$ cat config.mk
export PLATFORM = asap7
export DESIGN_NAME = pc_sequencer_flat
export DESIGN_NICKNAME = d
export VERILOG_FILES = /design/src/rtl/pc_seq_pkg.sv /design/src/rtl/pc_sequencer_if.sv /design/src/rtl/pc_next_calc.sv /design/src/rtl/pc_sequencer.sv /design/src/flat_wrapper.sv
export SDC_FILE = /design/constraint.sdc
export NUM_CORES = 1
export LEC_CHECK = 0
export BUFFER_PORTS_ARGS = -buffer_cell BUFx2_ASAP7_75t_R
export CAP_MARGIN = 0
export CORE_ASPECT_RATIO = 2
export CORE_UTILIZATION = 40
export CORNER = TC
export CTS_BUF_LIST = BUFx2_ASAP7_75t_R
export DETAILED_ROUTE_END_ITERATION = 6
export PLACE_DENSITY_LB_ADDON = 0.3
export SLEW_MARGIN = 0
export SYNTH_ARGS = -nofsm -noshare
export SYNTH_HDL_FRONTEND = slang
export SYNTH_SLANG_ARGS = --single-unit
$ cat constraint.sdc
# times in ps, capacitances in fF
create_clock -name CLK -period 520 [get_ports CLK]
set_input_delay 52 -clock CLK [delete_from_list [all_inputs] [get_ports CLK]]
set_output_delay 52 -clock CLK [all_outputs]
set_load 0.5 [all_outputs]
$ cat src/rtl/pc_seq_pkg.sv
// Shared types and constants for the pc_sequencer block: FSM state encoding,
// next-PC select codes, default PC step and trap vector, branch offset helper.
package pc_seq_pkg;

    typedef enum logic [2:0] {
        StIdle   = 3'd0,
        StFetch  = 3'd1,
        StDecode = 3'd2,
        StExec   = 3'd3,
        StUpdate = 3'd4,
        StHalt   = 3'd5
    } pc_state_e;

    typedef enum logic [1:0] {
        SelSeq    = 2'd0,
        SelBranch = 2'd1,
        SelJump   = 2'd2,
        SelTrap   = 2'd3
    } pc_sel_e;

    localparam logic [31:0] PC_STEP     = 32'd4;
    localparam logic [31:0] TRAP_VECTOR = 32'h0000_0080;

    // Word offset to byte offset: sign-extend and scale by 4.
    function automatic logic [31:0] branch_offset(input logic [15:0] imm16);
        return {{14{imm16[15]}}, imm16, 2'b00};
    endfunction

endpackage

$ cat src/rtl/pc_sequencer_if.sv
// Bundle of PC register, instruction memory and decode/execute handshake
// signals seen by pc_sequencer. master = sequencer side, slave = environment.
interface pc_sequencer_if;

    logic [31:0] pc_cur;
    logic        imem_req;
    logic        imem_ack;
    logic        ir_we;
    logic        is_branch;
    logic        is_jump;
    logic        is_halt;
    logic        illegal_op;
    logic [15:0] imm16;
    logic [25:0] jtarget26;
    logic        exec_start;
    logic        exec_done;
    logic        branch_taken;
    logic        pc_we;
    logic [31:0] pc_next;
    logic        halted;
    logic        trap;
    logic [31:0] epc;

    modport master (
        input  pc_cur, imem_ack, is_branch, is_jump, is_halt, illegal_op, imm16, jtarget26,
               exec_done, branch_taken,
        output imem_req, ir_we, exec_start, pc_we, pc_next, halted, trap, epc
    );

    modport slave (
        output pc_cur, imem_ack, is_branch, is_jump, is_halt, illegal_op, imm16, jtarget26,
               exec_done, branch_taken,
        input  imem_req, ir_we, exec_start, pc_we, pc_next, halted, trap, epc
    );

endinterface

$ cat src/rtl/pc_next_calc.sv
// Combinational next-PC target selection: sequential, branch, jump or trap.
module pc_next_calc
    import pc_seq_pkg::*;
#(
    parameter logic [31:0] PcStep     = PC_STEP,
    parameter logic [31:0] TrapVector = TRAP_VECTOR
) (
    input  logic [31:0] pc_cur_i,
    input  logic [15:0] imm16_i,
    input  logic [25:0] jtarget26_i,
    input  pc_sel_e     sel_i,
    output logic [31:0] target_o
);

    logic [31:0] pc_plus4;
    assign pc_plus4 = pc_cur_i + 32'd4;

    // Target mux; all sums wrap modulo 2^32.
    always_comb begin
        target_o = '0;
        unique case (sel_i)
            SelSeq:    target_o = pc_cur_i + PcStep;
            SelBranch: target_o = pc_plus4 + branch_offset(imm16_i);
            SelJump:   target_o = {pc_plus4[31:28], jtarget26_i, 2'b00};
            SelTrap:   target_o = TrapVector;
            default:   target_o = '0;
        endcase
    end

endmodule

$ cat src/rtl/pc_sequencer.sv
// Multicycle fetch/decode/execute/update sequencer that owns the PC register
// write enable and next value. Optional illegal-opcode trap support is built
// when the PC_TRAP_EN macro is defined; otherwise trap and epc are tied to 0.
module pc_sequencer
    import pc_seq_pkg::*;
#(
    parameter logic [31:0] PcStep     = PC_STEP,
    parameter logic [31:0] TrapVector = TRAP_VECTOR
) (
    input  logic           CLK,
    input  logic           reset,
    pc_sequencer_if.master bus
);

    pc_state_e   state_q, state_d;
    logic        is_branch_q, is_jump_q;
    logic [15:0] imm16_q;
    logic [25:0] jtarget26_q;
    logic        exec_issued_q;
    logic [31:0] pc_next_q, pc_next_d;
    pc_sel_e     sel;
    logic [31:0] target;
    logic        trap_take;

`ifdef PC_TRAP_EN
    assign trap_take = bus.illegal_op;
`else
    assign trap_take = 1'b0;
`endif

    pc_next_calc #(
        .PcStep     (PcStep),
        .TrapVector (TrapVector)
    ) u_calc (
        .pc_cur_i    (bus.pc_cur),
        .imm16_i     (imm16_q),
        .jtarget26_i (jtarget26_q),
        .sel_i       (sel),
        .target_o    (target)
    );

    // State register.
    always_ff @(posedge CLK) begin
        if (reset) begin
            state_q <= StIdle;
        end else begin
            state_q <= state_d;
        end
    end

    // Next-state logic; ack/done are only looked at in their own states.
    always_comb begin
        state_d = state_q;
        unique case (state_q)
            StIdle:   state_d = StFetch;
            StFetch:  if (bus.imem_ack) state_d = StDecode;
            StDecode: begin
                if (bus.is_halt)      state_d = StHalt;
                else if (trap_take)   state_d = StUpdate;
                else                  state_d = StExec;
            end
            StExec:   if (bus.exec_done) state_d = StUpdate;
            StUpdate: state_d = StFetch;
            StHalt:   state_d = StHalt;
            default:  state_d = StIdle;
        endcase
    end

    // Next-PC select: a trap can only be taken from DECODE, so it outranks the rest.
    always_comb begin
        sel = SelSeq;
        if (state_q == StDecode)                   sel = SelTrap;
        else if (is_jump_q)                        sel = SelJump;
        else if (is_branch_q && bus.branch_taken)  sel = SelBranch;
    end

    // pc_next is captured on the transition into UPDATE and held afterwards.
    always_comb begin
        pc_next_d = pc_next_q;
        if ((state_q == StExec && bus.exec_done) ||
            (state_q == StDecode && !bus.is_halt && trap_take)) begin
            pc_next_d = target;
        end
    end

    // Decoded fields, execute-issued flag and next-PC register.
    always_ff @(posedge CLK) begin
        if (reset) begin
            is_branch_q   <= 1'b0;
            is_jump_q     <= 1'b0;
            imm16_q       <= '0;
            jtarget26_q   <= '0;
            exec_issued_q <= 1'b0;
            pc_next_q     <= '0;
        end else begin
            if (state_q == StDecode) begin
                is_branch_q <= bus.is_branch;
                is_jump_q   <= bus.is_jump;
                imm16_q     <= bus.imm16;
                jtarget26_q <= bus.jtarget26;
            end
            exec_issued_q <= (state_q == StExec);
            pc_next_q     <= pc_next_d;
        end
    end

`ifdef PC_TRAP_EN
    logic        trap_q;
    logic [31:0] epc_q;

    // trap_q is high for exactly the UPDATE cycle that follows a trapping DECODE.
    always_ff @(posedge CLK) begin
        if (reset) begin
            trap_q <= 1'b0;
            epc_q  <= '0;
        end else begin
            trap_q <= (state_q == StDecode) && !bus.is_halt && trap_take;
            if (state_q == StDecode && !bus.is_halt && trap_take) begin
                epc_q <= bus.pc_cur;
            end
        end
    end

    assign bus.trap = trap_q;
    assign bus.epc  = epc_q;
`else
    assign bus.trap = 1'b0;
    assign bus.epc  = '0;
`endif

    // Moore-style outputs decoded from state; ir_we follows ack within FETCH.
    always_comb begin
        bus.imem_req   = (state_q == StFetch);
        bus.ir_we      = (state_q == StFetch) && bus.imem_ack;
        bus.exec_start = (state_q == StExec) && !exec_issued_q;
        bus.pc_we      = (state_q == StUpdate);
        bus.halted     = (state_q == StHalt);
    end

    assign bus.pc_next = pc_next_q;

endmodule

$ cat src/flat_wrapper.sv
// flat-port wrapper written by rule: the top's interface ports become plain ports
module pc_sequencer_flat import pc_seq_pkg::*;
#(
    parameter logic [31:0] PcStep     = PC_STEP,
    parameter logic [31:0] TrapVector = TRAP_VECTOR
)
  (CLK, reset, bus_pc_cur, bus_imem_ack, bus_is_branch, bus_is_jump, bus_is_halt, bus_illegal_op, bus_imm16, bus_jtarget26, bus_exec_done, bus_branch_taken, bus_imem_req, bus_ir_we, bus_exec_start, bus_pc_we, bus_pc_next, bus_halted, bus_trap, bus_epc);
  pc_sequencer_if bus_i ();
  input  logic CLK;
  input  logic reset;
  input wire logic [$bits(bus_i.pc_cur)-1:0] bus_pc_cur;
  input wire logic [$bits(bus_i.imem_ack)-1:0] bus_imem_ack;
  input wire logic [$bits(bus_i.is_branch)-1:0] bus_is_branch;
  input wire logic [$bits(bus_i.is_jump)-1:0] bus_is_jump;
  input wire logic [$bits(bus_i.is_halt)-1:0] bus_is_halt;
  input wire logic [$bits(bus_i.illegal_op)-1:0] bus_illegal_op;
  input wire logic [$bits(bus_i.imm16)-1:0] bus_imm16;
  input wire logic [$bits(bus_i.jtarget26)-1:0] bus_jtarget26;
  input wire logic [$bits(bus_i.exec_done)-1:0] bus_exec_done;
  input wire logic [$bits(bus_i.branch_taken)-1:0] bus_branch_taken;
  output wire logic [$bits(bus_i.imem_req)-1:0] bus_imem_req;
  output wire logic [$bits(bus_i.ir_we)-1:0] bus_ir_we;
  output wire logic [$bits(bus_i.exec_start)-1:0] bus_exec_start;
  output wire logic [$bits(bus_i.pc_we)-1:0] bus_pc_we;
  output wire logic [$bits(bus_i.pc_next)-1:0] bus_pc_next;
  output wire logic [$bits(bus_i.halted)-1:0] bus_halted;
  output wire logic [$bits(bus_i.trap)-1:0] bus_trap;
  output wire logic [$bits(bus_i.epc)-1:0] bus_epc;
  assign bus_i.pc_cur = bus_pc_cur;
  assign bus_i.imem_ack = bus_imem_ack;
  assign bus_i.is_branch = bus_is_branch;
  assign bus_i.is_jump = bus_is_jump;
  assign bus_i.is_halt = bus_is_halt;
  assign bus_i.illegal_op = bus_illegal_op;
  assign bus_i.imm16 = bus_imm16;
  assign bus_i.jtarget26 = bus_jtarget26;
  assign bus_i.exec_done = bus_exec_done;
  assign bus_i.branch_taken = bus_branch_taken;
  assign bus_imem_req = bus_i.imem_req;
  assign bus_ir_we = bus_i.ir_we;
  assign bus_exec_start = bus_i.exec_start;
  assign bus_pc_we = bus_i.pc_we;
  assign bus_pc_next = bus_i.pc_next;
  assign bus_halted = bus_i.halted;
  assign bus_trap = bus_i.trap;
  assign bus_epc = bus_i.epc;
  pc_sequencer #(.PcStep(PcStep), .TrapVector(TrapVector)) u_core (.CLK(CLK), .reset(reset), .bus(bus_i));
endmodule
==> results of run 1 <==
[stage by stage]
step           hold WS, ps  cell area [um^2]
2_1_floorplan         56.3               112
6_report              7.95               125
4_1_cts               1.91               125
3_5_place_dp          58.3               121
3_3_place_gp          58.5               121
5_1_grt              0.916               125
[synth_stat cells, drive strengths merged, types with 6 or more instances]
cell type and instances:
AND2 39, AND3 44, AND4 23, AND5 14, AO21 47, AO221 16, AO31 9, AO32 9
AOI21 17, BUF 98, DFFHQN 80, INV 82, NAND2 73, NAND3 7, NOR2 26, OA21 49
OA211 72, OA31 9, OAI21 25, OAI22 6, OR2 26, OR3 26, OR4 20, OR5 9
XNOR2 56, XOR2 12
[state kept, by name, indices dropped and copies added, names as in the netlist]
signal,count
u_core.bus.pc_next,32
u_core.is_jump_q,1
u_core.state_q,3
u_core.exec_issued_q,1
u_core.jtarget26_q,26
u_core.imm16_q,16
u_core.is_branch_q,1
[cells by family (layout without fill, tap and decap cells)]
kind of cell | count (synthesis) | after routing
fa+ha+maj | 6 | 6
other cells | 1 | 33
xor+xnor | 68 | 68
compound gates | 285 | 285
flops | 80 | 80
buf+inv | 180 | 271
simple gates | 309 | 309
[per-layer routing]
layer	share of wire, %	track usage (%)	wire length, um
M2	31	16.8	910
M3	59	25.7	1760
M4	5.6	2.12	167
M5	4.3	3.79	129
M6	0	0	0
M7	0	0	0
[critical path, delay by kind of cell, from the launching register on]
| family | cells | cell delay [ps] |
|---|---|---|
| AND/OR/NAND/NOR | 3 | 86 |
| adder cells (fa/ha/maj) | 2 | 88 |
| AO/OA/AOI/OAI | 7 | 220 |
| flip-flops | 1 | 74 |
[worst max-delay path by stage]
| stage | start | end | slack [ps] | cells past startpoint |
|---|---|---|---|---|
| finish | u_core.imm16_q[0] | u_core.bus.pc_next[29] | 39 | 12 |
| global route | u_core.imm16_q[0] | u_core.bus.pc_next[21] | 26 | 12 |
| CTS | u_core.imm16_q[0] | u_core.bus.pc_next[29] | 39 | 12 |
| detailed placement | bus_pc_cur[2] | u_core.bus.pc_next[29] | 15 | 13 |
| global placement | bus_pc_cur[2] | u_core.bus.pc_next[29] | 18 | 13 |
| floorplan | bus_pc_cur[2] | u_core.bus.pc_next[29] | 41 | 14 |
[final cells by class]
| cell class | count | area (um^2) |
|---|---|---|
| Multi-Input combinational cell | 668 | 76.6 |
| Sequential cell | 80 | 23.3 |
| Inverter | 82 | 3.60 |
| Clock buffer | 9 | 0.656 |
| Tap cell | 172 | 5.02 |
| Timing Repair Buffer | 173 | 13.1 |
| Clock inverter | 7 | 1.04 |
| Fill cell | 1480 | 147 |
| Tie cell | 33 | 1.44 |
[power groups by stage]
stage                     Combinational [mW]  Sequential (mW)  Clock [mW]
after floorplan                        0.125            0.207           0
after detailed placement               0.149            0.209           0
after CTS                              0.153            0.200       0.115
final                                  0.154            0.200       0.113
after global placement                 0.148            0.209           0
after global routing                   0.161            0.201       0.121
==> impl_metrics.yaml, run 1 <==
layout:
  fin_cells: 1224
  fin_util_pct: 45.9
  layout_common_cells: "160 x BUFx2, 81 x INVx1, 80 x DFFHQNx1, 73 x NAND2x1, 72 x OA211x2"
  final_nets: 1132
  mostFrequentLayoutCell: "BUFx2"
  antenna_cells: 0
  syn_to_final_growth_pct: 12.4
  drive_above_1_share_pct: 45.6
synth:
  synthArstFlopShare_pct: 0
  avgSynthCellArea_um2: 0.120
  netlist_top_cells_area: "DFFHQNx1 21%, XNOR2x2 7.8%, OA211x2 7.6%"
  yosysTopAreaCell: "DFFHQNx1"
  synth_top_area_share_pct: 21.0
  synthAdderAreaFrac_pct: 0.840
  synth-seq-cells: 80
  synth_comb_area_leader: "compound AO/OA/AOI/OAI gates"
  netlist_instances: 929
  synthSimpleGateAreaFrac_pct: 26.6
  syn_area_um2: 111
  ys_seq_area_share_pct: 21.0
  synth_xor_xnor_area_share_pct: 9.85
  synth_ff_type: "DFFHQNx1"
  synth_compound_area_share_pct: 31.6
  ys_warn_count: 1
  synth_cell_types: 45
power_and_ir_drop:
  finalPower_mw: 0.467
  p_int_mw: 0.296
  combPwrFrac_pct: 32.9
  switching_power_mw: 0.171
  p_leak_nw: 109
  powerDensity_mw_per_mm2: 3740
  pwr-share-clk_pct: 24.2
  vdd_drop_max_mv: 1.26
  power_frac_seq_pct: 42.9
  swShare_pct: 36.6
worst_setup_path:
  critPathLaunchType: "flop"
  crit_arrival_ps: 549
  cpPeakStageDelay_ps: 74
  path_cells: "NOR2x1, FAx1, FAx1, AO32x1, AO221x1, OAI21x1, OA21x2, OA211x2, OA211x2, AND5x1, OA21x2, OR2x2"
  reg2reg_slack_ps: 39
  slowest_stage: "DFFHQNx1"
  r2r-end: "u_core.bus.pc_next[29]"
  worstReg2RegStart: "u_core.imm16_q[0]"
  critPathKind: "reg2reg"
  worst_r2r_path_depth: 12
  worstSetupEndpointType: "flop"
  crit_fanout: 6
  worstPathRequired_ps: 587
min_path:
  hp-start: "bus_exec_done"
  hp-class: "in2reg"
  holdPathStages: 3
  hold_end: "u_core.state_q[0]"
grt:
  overflow: 0
  grt_pass1_vias: 8574
  grt_max_degree: 74
  grt_first_pass_wirelength_um: 4440
  track_usage_pct: 10.2
sta:
  fmax_mhz: 2080
  final_hold_viol_count: 0
  fin_skew_ps: 9.79
  slew_viol_final: 0
  fin_tns_setup_ps: 0
  tightestPinTransition_ps: 193
  slew-limit-headroom_pct: 39.5
  finalCritPeriodShare_pct: 92.6
  setup_viol_count_final: 0
  layout_setup_ws_ps: 38.6
  min_period_ps: 481
  rsz0062_at_grt: "false"
cts:
  cts_buffers: 9
  cts_hold_buf: 33
  cts_tree: "done"
  root_buffer: "BUFx2"
  clkLatencyLatePin_ps: 80
  cts.htree.levels: 3
  cts_resized: 0
  cts_sinks: 80
  post_cts.repair.setup_buffers: 0
  clockBufferDepth: 2
  cts.clk_slew.worst_paths_ps: 51
place:
  post-place-ws_ps: 14.6
  gp_congestion: 0.574
  portBuffers: 118
  dpl.hpwl_um: 2370
  dp_cells: 1175
floorplan:
  fp.dieH_um: 25.6
  coreArea_um2: 272
  dieWidth_um: 13.8
  ios: 153
  start_util_pct: 40.8
  dieArea_um2: 352
  rows: 86
route:
  ant_nets: 0
  drc: 0
  first_pass_iters: 4
  drt-initial-drc-count: 131
  wirelength_um: 2970
  wire_per_inst_um: 2.43
  vias_per_cell: 7.25
  vias: 8879
run_status:
  status: "completed"
run:
  maxCapViolCount: 0
No activity file was read; power rests on OpenSTA's default activity.
==> inputs of run 2 (changes only) <==
--- a/config.mk
+++ b/config.mk
@@ -5,6 +5,7 @@
 export SDC_FILE = /design/constraint.sdc
 export NUM_CORES = 1
 export LEC_CHECK = 0
+export ABC_AREA = 1
 export BUFFER_PORTS_ARGS = -buffer_cell BUFx2_ASAP7_75t_R
 export CAP_MARGIN = 0
 export CORE_ASPECT_RATIO = 2
==> impl_metrics.yaml, run 2 <==
route:
  drc: 0
  ant_nets: 0
  wirelength_um: 2700
  wl_m4_um: 170
  routed-wl-m3_um: 1600
  first_pass_iters: 4
  vias: 8320
  wire_per_inst_um: 2.10
  drt-initial-drc-count: 112
  vias_per_cell: 6.46
  m2_length_um: 802
place:
  dpl.hpwl_um: 2240
  gp_congestion: 0.580
  portBuffers: 118
  dp_cells: 1243
floorplan:
  start_util_pct: 40.7
  coreArea_um2: 265
  rows: 85
  ios: 153
  dieWidth_um: 13.6
  dieArea_um2: 344
  fp.dieH_um: 25.2
cts:
  cts_buffers: 9
  cts_tree: "done"
  cts_sinks: 80
  root_buffer: "BUFx2"
  cts.htree.levels: 3
  clockBufferDepth: 2
  post_cts.repair.setup_buffers: 0
  clkLatencyLatePin_ps: 71
  cts.clk_slew.worst_paths_ps: 42
synth:
  synth_top_area_share_pct: 21.6
  synth_cell_types: 33
  synth_most_common_cell: "INVx1"
  ys_top_cells_by_count: "152 x INVx1, 138 x NAND2x1, 86 x NOR2x1"
  synth-seq-cells: 80
  avgSynthCellArea_um2: 0.110
  netlist_instances: 983
  synthArstFlopShare_pct: 0
  syn_area_um2: 108
  ys_seq_area_share_pct: 21.6
  synth_ff_type: "DFFHQNx1"
  ys_warn_count: 1
  yosysTopAreaCell: "DFFHQNx1"
  netlist_top_cells_area: "DFFHQNx1 22%, NAND2x1 11%, AOI21x1 7.0%"
layout:
  final_nets: 1198
  syn_to_final_growth_pct: 13.2
  largest_register_ffs: 32
  antenna_cells: 0
  layout_common_cells: "156 x BUFx2, 151 x INVx1, 138 x NAND2x1, 86 x NOR2x1, 80 x DFFHQNx1"
  fin_cells: 1288
  drive_above_1_share_pct: 33.3
  mostFrequentLayoutCell: "BUFx2"
worst_setup_path:
  r2r-end: "u_core.bus.pc_next[13]"
  worstSetupEndpointType: "flop"
  crit_arrival_ps: 481
  crit_fanout: 15
  critPathLaunchType: "flop"
  worstPathRequired_ps: 572
  worst_r2r_path_depth: 10
  reg2reg_slack_ps: 91
  worstReg2RegStart: "u_core.state_q[1]"
  critPathKind: "reg2reg"
power_and_ir_drop:
  powerDensity_mw_per_mm2: 3710
  p_leak_nw: 104
  vdd_drop_max_mv: 1.16
min_path:
  hold_end: "u_core.jtarget26_q[10]"
  holdPathStages: 2
  hp-class: "in2reg"
  hp-start: "bus_jtarget26[10]"
sta:
  tightestPinTransition_ps: 209
  finalCritPeriodShare_pct: 82.6
  fmax_mhz: 2330
  fin_tns_setup_ps: 0
  slew_viol_final: 0
  fin_skew_ps: 7.20
  rsz0062_at_grt: "false"
  final_hold_viol_count: 0
  min_period_ps: 429
  whs_ps: 6.76
  setup_viol_count_final: 0
  slew-limit-headroom_pct: 34.8
grt:
  grt_max_degree: 75
  track_usage_pct: 9.78
  grt_first_pass_wirelength_um: 4110
  overflow: 0
  grt_pass1_vias: 8104
run:
  maxCapViolCount: 0
run_status:
  status: "completed"
## run 2: layer usage
layer  track usage [%]  vias to the layer above  part of all wire [%]
M3                24.4                      358                    59
M6                   0                        0                     0
M5                3.51                        0                   4.8
M2                16.1                     4476                    30
M4                2.42                       96                   6.3
M1                   -                     3390                     -
M7                   0                        -                     0
## run 2: worst max-delay path, cell delays in order, from the launching register on
cell and delay (ps):
DFFHQNx1 73, INVx1 29, AND3x1 38, NOR2x1 19, INVx1 13, AO21x1 23, BUFx3 30, INVx1 86
NAND2x1 26, OA211x2 46, AOI221x1 16
## run 2: power by group
| group | switching [mW] | internal, mW |
|---|---|---|
| Sequential | 0.00587 | 0.193 |
| Combinational | 0.0950 | 0.0645 |
| Clock | 0.0716 | 0.0236 |
## run 2: cell type report
type	instances	area, um^2
Timing Repair Buffer	160	11.9
Clock buffer	9	0.656
Multi-Input combinational cell	674	72.4
Tap cell	170	4.96
Fill cell	1529	143
Inverter	155	6.84
Tie cell	33	1.44
Sequential cell	80	23.3
Clock inverter	7	0.773
## run 2: per-stage QoR
step / setup WS (ps) / cell area [um^2] / util (%) / power (mW)
2_1_floorplan: 86.1 / 109 / - / 0.336
3_3_place_gp: 32.0 / 119 / 44.8 / 0.363
3_5_place_dp: 27.4 / 119 / 44.8 / 0.364
4_1_cts: 91.6 / 121 / 45.7 / 0.454
5_1_grt: 73.4 / 122 / 46.1 / 0.469
6_report: 90.6 / 122 / 46.1 / 0.454
## run 2: timing repair
action	in CTS	in global routing
hold buffers	16	13
resized for setup	0	0
endpoints found under the hold margin	16	13
## run 2: how the worst max path moves through the flow
| stage | start | depth (start not counted) | slack (ps) | end |
|---|---|---|---|---|
| after floorplan | bus_pc_cur[2] | 16 | 86 | u_core.bus.pc_next[19] |
| after global placement | bus_pc_cur[2] | 16 | 32 | u_core.bus.pc_next[19] |
| after detailed placement | bus_pc_cur[2] | 16 | 27 | u_core.bus.pc_next[19] |
| after CTS | u_core.state_q[1] | 10 | 92 | u_core.bus.pc_next[13] |
| after global routing | u_core.state_q[1] | 10 | 73 | u_core.bus.pc_next[13] |
| final | u_core.state_q[1] | 10 | 91 | u_core.bus.pc_next[13] |
## run 2: logic make-up (layout without fill, tap and decap cells)
kind of cell | after synthesis | after routing | synth area share, %
simple gates | 338 | 338 | 30.5
compound gates | 301 | 301 | 31.3
buf+inv | 228 | 331 | 11.4
flops | 80 | 80 | 21.6
xor+xnor | 30 | 30 | 4.45
fa+ha+maj | 5 | 5 | 0.742
other cells | 1 | 33 | 0.0405
==> inputs of run 3 (changes only) <==
==> constraint.sdc (replaced) <==
# times in ps, capacitances in fF
create_clock -name CLK -period 380 [get_ports CLK]
set_input_delay 38 -clock CLK [delete_from_list [all_inputs] [get_ports CLK]]
set_output_delay 38 -clock CLK [all_outputs]
set_load 0.5 [all_outputs]
==> impl_metrics.yaml, run 3 (same netlist as run 2, synthesis figures left out) <==
run_status:
  status: "finished with violations"
  violations: "negative setup slack"
route:
  ant_nets: 0
  vias: 9146
  drt-initial-drc-count: 121
  drc: 0
  wirelength_um: 2910
  wire_per_inst_um: 1.96
  vias_per_cell: 6.17
  first_pass_iters: 4
layout:
  antenna_cells: 0
  final_nets: 1395
  syn_to_final_growth_pct: 28.9
  drive_above_1_share_pct: 43.6
  mostFrequentLayoutCell: "BUFx2"
  layout_common_cells: "191 x BUFx2, 168 x BUFx3, 149 x INVx1, 135 x NAND2x1, 85 x NOR2x1"
  largest_register_ffs: 32
  design_area_um2: 139
sta:
  slew_viol_final: 0
  fin_skew_ps: 7.19
  final_hold_viol_count: 0
  rsz0062_at_grt: "true"
  setup_viol_count_final: 10
  slew-limit-headroom_pct: 67.0
  layout_setup_ws_ps: -15.4
  whs_ps: 8.87
  finalCritPeriodShare_pct: 104
  fmax_mhz: 2530
  min_period_ps: 395
  tightestPinTransition_ps: 106
power_and_ir_drop:
  p_leak_nw: 131
  finalPower_mw: 0.659
  combPwrFrac_pct: 40.4
  powerDensity_mw_per_mm2: 4730
  p_int_mw: 0.420
  switching_power_mw: 0.239
  power_frac_seq_pct: 41.4
  swShare_pct: 36.2
  pwr-share-clk_pct: 18.2
  vdd_drop_max_mv: 1.76
worst_setup_path:
  critPathLaunchType: "flop"
  critPathKind: "reg2reg"
  worstPathRequired_ps: 437
  worstSetupEndpointType: "flop"
  slowest_stage: "DFFHQNx1"
  cpPeakStageDelay_ps: 65
  crit_arrival_ps: 453
  crit_fanout: 4
  path_cells: "NOR2x1, FAx1, FAx1, NAND3x1, OAI21x1, AOI21x1, OAI21x1, AND3x1, OR2x2, AND2x2, OR3x1, AOI21x1"
cts:
  clockBufferDepth: 2
  cts.clk_slew.worst_paths_ps: 41
  clkLatencyLatePin_ps: 71
  cts.htree.levels: 3
  cts_buffers: 9
  cts_tree: "done"
  cts_sinks: 80
  root_buffer: "BUFx2"
grt:
  grt_first_pass_wirelength_um: 4520
  grt_max_degree: 37
  overflow: 0
  track_usage_pct: 10.6
  grt_pass1_vias: 9271
floorplan:
  fp.dieH_um: 25.2
  rows: 85
  dieWidth_um: 13.6
  coreArea_um2: 265
  ios: 153
  start_util_pct: 40.7
  dieArea_um2: 344
min_path:
  hp-class: "in2reg"
run:
  maxCapViolCount: 0
place:
  gp_congestion: 0.574
  dpl.hpwl_um: 2450
  dpl_cell_area_um2: 133
  portBuffers: 118
## run 3: what timing repair did
item / in CTS / in global routing
pin swaps: 26 / 15
setup endpoints to repair: 17 / 19
resized for setup: 0 / 0
endpoints found under the hold margin: 46 / 1
hold buffers: 62 / 1
setup buffers: 7 / 4
## run 3: critical path: cells and delay by family (launching register included)
kind / cells / cell delay (ps)
DFF: 1 / 65
adders and majority gates: 2 / 75
AOI/OAI and AO/OA: 4 / 82
and+or+nand+nor: 6 / 158
## run 3: layout make-up
class / instances / area, um^2
Clock buffer: 10 / 0.729
Clock inverter: 4 / 0.306
Fill cell: 1580 / 126
Inverter: 155 / 6.87
Multi-Input combinational cell: 674 / 72.6
Sequential cell: 80 / 23.3
Tap cell: 170 / 4.96
Tie cell: 33 / 1.44
Timing Repair Buffer: 357 / 29.1
## run 3: per-layer routing
metal | global-route usage (%) | routed length, um | part of all wire, % | vias up
M7 | 0 | 0 | 0 | -
M6 | 0 | 0 | 0 | 0
M5 | 3.55 | 133 | 4.6 | 2
M4 | 2.37 | 177 | 6.1 | 99
M3 | 27.5 | 1770 | 61 | 371
M2 | 16.7 | 821 | 28 | 4892
M1 | - | - | - | 3782
## run 3: through the flow
step / setup slack (ps) / std cells / setup TNS, ps / util, %
2_1_floorplan: -32.0 / 1015 / -330 / -
3_3_place_gp: -61.0 / 1396 / -981 / 50.1
3_5_place_dp: -66.4 / 1396 / -1065 / 50.1
4_1_cts: -12.3 / 1479 / -66.0 / 52.4
5_1_grt: -27.1 / 1483 / -308 / 52.5
6_report: -15.4 / 1483 / -69.7 / 52.5
## run 3: power groups by stage
stage	sequential, mW	clock, mW	combinational [mW]
floorplan	0.283	0	0.178
global placement	0.284	0	0.250
detailed placement	0.284	0	0.252
CTS	0.273	0.121	0.265
global route	0.273	0.130	0.278
finish	0.273	0.120	0.266
## run 3: worst paths after layout
path / startpoint / endpoint / slack (ps) / cells past startpoint
worst min register to register: u_core.bus.pc_next[6] / u_core.bus.pc_next[6] / 61 / 1
worst max-delay path: u_core.imm16_q[0] / u_core.bus.pc_next[19] / -15 / 12
worst max register to register: u_core.imm16_q[0] / u_core.bus.pc_next[19] / -15 / 12
worst min-delay path: bus_jtarget26[15] / u_core.jtarget26_q[15] / 9 / 3
